[src/rtl/uart_receiver.sv]
// 8N1 UART receive stage: synchronised rx, bit-timing FSM, holding storage and sticky error flags.
// Define UART_RX_FIFO_EN to replace the single holding register with a 4-entry FIFO.
module uart_receiver #(
    parameter int unsigned DATA_BITS    = 8,
    parameter int unsigned CLKS_PER_BIT = 52
) (
    input  logic                 clk,
    input  logic                 reset,
    input  logic                 rx,
    input  logic                 rd_en,
    input  logic                 clr_err,
    output logic [DATA_BITS-1:0] rx_data,
    output logic                 rx_valid,
    output logic [2:0]           rx_count,
    output logic                 overrun,
    output logic                 frame_err,
    output logic                 busy
);

    localparam int unsigned CntW = $clog2(CLKS_PER_BIT);
    localparam int unsigned IdxW = $clog2(DATA_BITS + 1);
    localparam logic [CntW-1:0] HalfLast = CntW'(CLKS_PER_BIT / 2 - 1);
    localparam logic [CntW-1:0] BitLast  = CntW'(CLKS_PER_BIT - 1);
    localparam logic [IdxW-1:0] IdxLast  = IdxW'(DATA_BITS - 1);

    typedef enum logic [2:0] {StIdle, StStart, StData, StStop, StWaitIdle} state_e;

    state_e                 state_q, state_d;
    logic [CntW-1:0]        cnt_q, cnt_d;
    logic [IdxW-1:0]        idx_q, idx_d;
    logic [DATA_BITS-1:0]   shift_q, shift_d;
    logic                   rx_meta_q, rx_sync_q;
    logic                   overrun_q, overrun_d, frame_err_q, frame_err_d;
    logic                   push, tick, frame_set, overrun_set;

    always_comb begin
        state_d   = state_q;
        idx_d     = idx_q;
        shift_d   = shift_q;
        push      = 1'b0;
        tick      = 1'b0;
        frame_set = 1'b0;
        unique case (state_q)
            StIdle:  if (!rx_sync_q) state_d = StStart;
            StStart: if (cnt_q == HalfLast) state_d = rx_sync_q ? StIdle : StData;
            StData: begin
                if (cnt_q == BitLast) begin
                    tick    = 1'b1;
                    shift_d = {rx_sync_q, shift_q[DATA_BITS-1:1]};
                    idx_d   = idx_q + IdxW'(1);
                    if (idx_q == IdxLast) begin
                        idx_d   = '0;
                        state_d = StStop;
                    end
                end
            end
            StStop: begin
                if (cnt_q == BitLast) begin
                    if (rx_sync_q) begin
                        push    = 1'b1;
                        state_d = StIdle;
                    end else begin
                        frame_set = 1'b1;
                        state_d   = StWaitIdle;
                    end
                end
            end
            StWaitIdle: if (rx_sync_q) state_d = StIdle;
            default: state_d = StIdle;
        endcase
        // Restart the bit timer on every state entry and after each data sample.
        cnt_d = (state_d != state_q || tick) ? '0 : cnt_q + CntW'(1);
    end

    always_comb begin
        overrun_d   = clr_err ? 1'b0 : overrun_q;
        frame_err_d = clr_err ? 1'b0 : frame_err_q;
        if (overrun_set) overrun_d = 1'b1;
        if (frame_set) frame_err_d = 1'b1;
    end

    always_ff @(posedge clk or posedge reset) begin
        if (reset) begin
            state_q     <= StIdle;
            cnt_q       <= '0;
            idx_q       <= '0;
            shift_q     <= '0;
            rx_meta_q   <= 1'b1;
            rx_sync_q   <= 1'b1;
            overrun_q   <= 1'b0;
            frame_err_q <= 1'b0;
        end else begin
            state_q     <= state_d;
            cnt_q       <= cnt_d;
            idx_q       <= idx_d;
            shift_q     <= shift_d;
            rx_meta_q   <= rx;
            rx_sync_q   <= rx_meta_q;
            overrun_q   <= overrun_d;
            frame_err_q <= frame_err_d;
        end
    end

`ifdef UART_RX_FIFO_EN
    logic [DATA_BITS-1:0] mem_q [4];
    logic [DATA_BITS-1:0] mem_d [4];
    logic [1:0]           wptr_q, wptr_d, rptr_q, rptr_d;
    logic [2:0]           fcnt_q, fcnt_d;
    logic                 pop, wr, full;

    always_comb begin
        full        = (fcnt_q == 3'd4);
        pop         = rd_en && (fcnt_q != 3'd0);
        // A simultaneous pop frees the head slot, so a full FIFO can still accept.
        wr          = push && (!full || pop);
        overrun_set = push && full && !pop;
        mem_d       = mem_q;
        if (wr) mem_d[wptr_q] = shift_q;
        wptr_d = wr ? wptr_q + 2'd1 : wptr_q;
        rptr_d = pop ? rptr_q + 2'd1 : rptr_q;
        fcnt_d = fcnt_q;
        if (wr && !pop) fcnt_d = fcnt_q + 3'd1;
        if (!wr && pop) fcnt_d = fcnt_q - 3'd1;
    end

    always_ff @(posedge clk or posedge reset) begin
        if (reset) begin
            mem_q  <= '{default: '0};
            wptr_q <= '0;
            rptr_q <= '0;
            fcnt_q <= '0;
        end else begin
            mem_q  <= mem_d;
            wptr_q <= wptr_d;
            rptr_q <= rptr_d;
            fcnt_q <= fcnt_d;
        end
    end

    assign rx_data  = mem_q[rptr_q];
    assign rx_valid = (fcnt_q != 3'd0);
    assign rx_count = fcnt_q;
`else
    logic [DATA_BITS-1:0] hold_q, hold_d;
    logic                 valid_q, valid_d;

    always_comb begin
        hold_d      = hold_q;
        valid_d     = valid_q;
        overrun_set = 1'b0;
        if (push) begin
            if (!valid_q || rd_en) begin
                hold_d  = shift_q;
                valid_d = 1'b1;
            end else begin
                overrun_set = 1'b1;
            end
        end else if (rd_en && valid_q) begin
            valid_d = 1'b0;
        end
    end

    always_ff @(posedge clk or posedge reset) begin
        if (reset) begin
            hold_q  <= '0;
            valid_q <= 1'b0;
        end else begin
            hold_q  <= hold_d;
            valid_q <= valid_d;
        end
    end

    assign rx_data  = hold_q;
    assign rx_valid = valid_q;
    assign rx_count = {2'b00, valid_q};
`endif

    assign overrun   = overrun_q;
    assign frame_err = frame_err_q;
    assign busy      = (state_q != StIdle);

endmodule

[config.mk]
export PLATFORM = ihp-sg13g2
export DESIGN_NAME = uart_receiver
export DESIGN_NICKNAME = d
export VERILOG_FILES = /design/src/rtl/uart_receiver.sv
export SDC_FILE = /design/constraint.sdc
export NUM_CORES = 1
export LEC_CHECK = 0
export BUFFER_PORTS_ARGS = -buffer_cell sg13g2_buf_2
export CORE_MARGIN = 17
export CORE_UTILIZATION = 51
export DETAILED_ROUTE_END_ITERATION = 10
export HOLD_SLACK_MARGIN = 0.12
export PLACE_DENSITY = 0.75
export SETUP_SLACK_MARGIN = 0.05
export SLEW_MARGIN = 10
export SYNTH_ARGS = -nofsm -noshare
export SYNTH_HDL_FRONTEND = slang
export SYNTH_SLANG_ARGS = --single-unit
[constraint.sdc]
create_clock -name clk -period 1.2 [get_ports clk]
set_clock_uncertainty 0.15 [all_clocks]
set_input_delay 0.12 -clock clk [delete_from_list [all_inputs] [get_ports clk]]
set_output_delay 0.12 -clock clk [all_outputs]
set_load 0.01 [all_outputs]
==> metrics.md <==
| Metric | Value |
|---|---|
| Post-layout util | 72.37% |
| Ports | 20 |
| Failing checks | negative setup slack |
| Max Freq | 783.1 MHz |
| Top area cells in the synthesized netlist | dfrbpq_1 60%, mux2_1 11%, nor4_1 3.6% |
| Clock Latency Late Sink | 0.22 ns |
| Die Height | 107.6 um |
| Seq/Total Area, Yosys | 60.36% |
| Root buffer cell | buf_4 |
| Final RePlAce weighted congestion | 0.4894 |
| Final hold violation count | 0 |
| Tap cells | 0 |
| Vias in the first global route | 1221 |
| Cell Chain, Critical Path | buf_1, nand2b_1, or4_1, a221oi_1, buf_2, nor4_1 |
| Num rows | 18 |
| PortBufs | 17 |
| Hpwl dp | 3041 um |
| Routed wire length | 4933 um |
| Final Setup Violations | 14 |
| Max Cap Viol | 0 |
| Max_slew headroom | 91.44% |
| Initial antenna violation count | 0 |
| Pwr Density | 792.3 nW/um2 |
| Largest net degree at the start of global routing | 9 |
| Fin cells | 201 |
| Yosys cell types | 29 |
| Worst EP arrival | 1.22 ns |
| Chip width | 107.6 um |
| Worst setup margin | -0.07701 ns |
| Post-synth top flop | dfrbpq_1 |
| CP startpoint | cnt_q[3] |
| Sequential Area | 1677 um2 |
| Share of cells above drive strength 1 | 31.34% |
| 1st-pass router iterations | 4 |
| Routed wl Metal4 | 245 um |
| Final Max Slew Viols | 0 |
| Switching share of power | 21.63% |
| DR vias | 1162 |
| Peak supply drop | 0.007264 V |
| First-pass GRT wire length | 7574 um |
| Critical path class | flop to flop |
| Final Critical Period | 1.277 ns |
| All-Layer GR Usage | 6.211% |
| Pins over their fanout limit | 0 |
| Internal power | 2.230 mW |
| PnR Total Power | 2.846 mW |
| Crit share post-route | 106.4% |
| CTS tree | built |
| Area growth syn-to-layout | 30.18% |
| Hold Path Class | flop to flop |
| Area of the mapped netlist | 2760 um2 |
| Starting density of the core | 55.59% |
| WL Metal2 | 2778 um |
| Drt drc | 0 |
| Core Footprint | 4964 um2 |
| Footprint of the multi-input gates | 1070 um2 |
| Largest area contributor in the netlist | dfrbpq_1 |
| Avg WL per Cell | 24.54 um |
| Max stage delay on crit path | 0.24 ns |
| Htree depth | 3 |
| Outcome | finished, violations left |
| Clock Tree Buf Depth | 2 |
| RSZ-0062 raised after global routing | true |
| DR iter-0 viols | 125 |
| Worst Path Max Fanout | 6 |
| Startpoint Class | flop |
| CP Buf/Inv Count | 2 |
| Die Area | 11570 um2 |
| Post-Place Cells | 162 |
| Clock transition at path regs | 0.04 ns |
| Crit-path leading delay family | simple AND/OR/NAND/NOR gates |
| Syn_area_per_cell | 21.73 um2 |
| Req. time, crit path | 1.14 ns |
| Synth top area share | 60.36% |
| CP Capture Type | flop |
| Slowest CP cell | or4_1 |
| Sequential Power Share | 60.6% |
| Fillers | 207 |
| Worst slew pin tran | 0.2145 ns |
| Ant. Diodes | 0 |
| Final ANT Viol Nets | 0 |
| Final hold slack | 0.1288 ns |
| Vias per std cell | 5.781 |
| DR WL Metal3 | 1908 um |
| Seq cells post-synth | 34 |
| Total negative slack | -0.6587 ns |
| Net switching power | 615.8 uW |
| Leak pwr | 111.0 nW |
| Clk pwr share | 20.4% |
| Nets@finish | 201 |
| Yosys synthesis warning count | 1 |
| Grt ovf | 0 |
| Combinational Power Share | 19.0% |
| Hold path start | idx_q[3] |
| CTS buffer count | 9 |
| Worst R2R Start | cnt_q[3] |
| Clock sink count | 34 |
| Post-Syn Instances | 127 |
## synthesized netlist by cell type, drive strengths merged, types with 2 or more instances
cell / count
or3: 2
a21oi: 2
nand2: 3
nor3: 5
nand3: 4
xnor2: 5
nor4: 10
nand4: 2
nand2b: 7
inv: 6
dfrbpq: 34
mux2: 16
nor2: 8
buf: 8
o21ai: 2
or4: 2
nor2b: 3
xor2: 3
## worst reg2reg max path, delay by kind of cell (launching register included)
kind / cells / stage delay [ns]
AOI/OAI and AO/OA: 1 / 0.15
buffers and inverters: 2 / 0.26
DFF: 1 / 0.19
and+or+nand+nor: 3 / 0.39
## final cells by class
cell class              count  area share, %
clock inverters             6         0.9091
repair buffers             65          17.47
inverters                   6         0.9091
flip-flops and latches     34          46.67
multi-input cells          78          29.80
tie cells                   2         0.4040
clock buffers              10          3.838
## cells by family (layout without fill, tap and decap cells)
| group | after synthesis | count (layout) | synth area share [%] |
|---|---|---|---|
| buffers and inverters | 14 | 87 | 5.062 |
| XOR/XNOR | 8 | 8 | 4.208 |
| AO/OA/AOI/OAI | 6 | 6 | 2.301 |
| flip-flops | 34 | 34 | 60.36 |
| other | 1 | 2 | 0.2630 |
| AND/OR/NAND/NOR | 48 | 48 | 17.29 |
| multiplexers | 16 | 16 | 10.52 |
## registers in the layout, summed over array words and instances, names as in the netlist
register / flops
overrun: 1
frame_err: 1
idx_q: 4
rx_valid: 1
state_q: 3
rx_sync_q: 1
rx_meta_q: 1
rx_data: 8
shift_q: 8
cnt_q: 6
## power groups by stage
stage | clock network, mW | registers (mW) | logic, mW
4_1_cts | 0.578 | 1.71 | 0.439
3_3_place_gp | 0 | 1.73 | 0.371
6_report | 0.579 | 1.73 | 0.542
2_1_floorplan | 0 | 1.76 | 0.312
5_1_grt | 0.637 | 1.73 | 0.594
3_5_place_dp | 0 | 1.73 | 0.383
## cell usage in the layout, fill, tap and decap left out, drive strengths merged
cell	n
a21o	1
a21oi	2
a221oi	1
and2	1
buf	70
dfrbpq	34
dlygate4sd3	5
inv	12
mux2	16
nand2	3
nand2b	7
nand3	4
nand3b	1
nand4	2
nor2	8
nor2b	3
nor3	5
nor4	10
o21ai	2
or3	2
or4	2
tielo	2
xnor2	5
xor2	3
## per-layer routing
metal   track usage [%]  vias up  share of wire [%]
Metal5                0        -                  0
Metal4                0        0                5.0
Metal2            16.95      518                 56
Metal1                -      612                  -
Metal3            8.890       32                 39
## per-stage QoR
| stage | worst slack (ns) | area [um2] |
|---|---|---|
| floorplan | 0.04215 | 2791 |
| global placement | -0.009712 | 3035 |
| detailed placement | -0.05274 | 3035 |
| CTS | -0.02001 | 3398 |
| global route | -0.1480 | 3593 |
| finish | -0.07701 | 3593 |
## worst paths after layout
| kind | end | slack (ns) | cells past startpoint |
|---|---|---|---|
| worst max-delay path | cnt_q[1] | -0.08 | 6 |
| min in group asynchronous | shift_q[2] | 0.40 | 3 |
| max in group asynchronous | cnt_q[4] | 0.21 | 4 |
| worst min-delay path | idx_q[3] | 0.13 | 1 |
| worst min register to register | idx_q[3] | 0.13 | 1 |
| worst max register to register | cnt_q[1] | -0.08 | 6 |
## repair_timing
action                                  4_1_cts  5_1_grt
pin swaps                                     4       12
gates resized for setup                       7       21
endpoints found under the setup margin       26       33
hold endpoints to repair                      6        0
setup buffers                                 9       11
hold buffers                                  5        0
No activity file was read; power rests on OpenSTA's default activity.
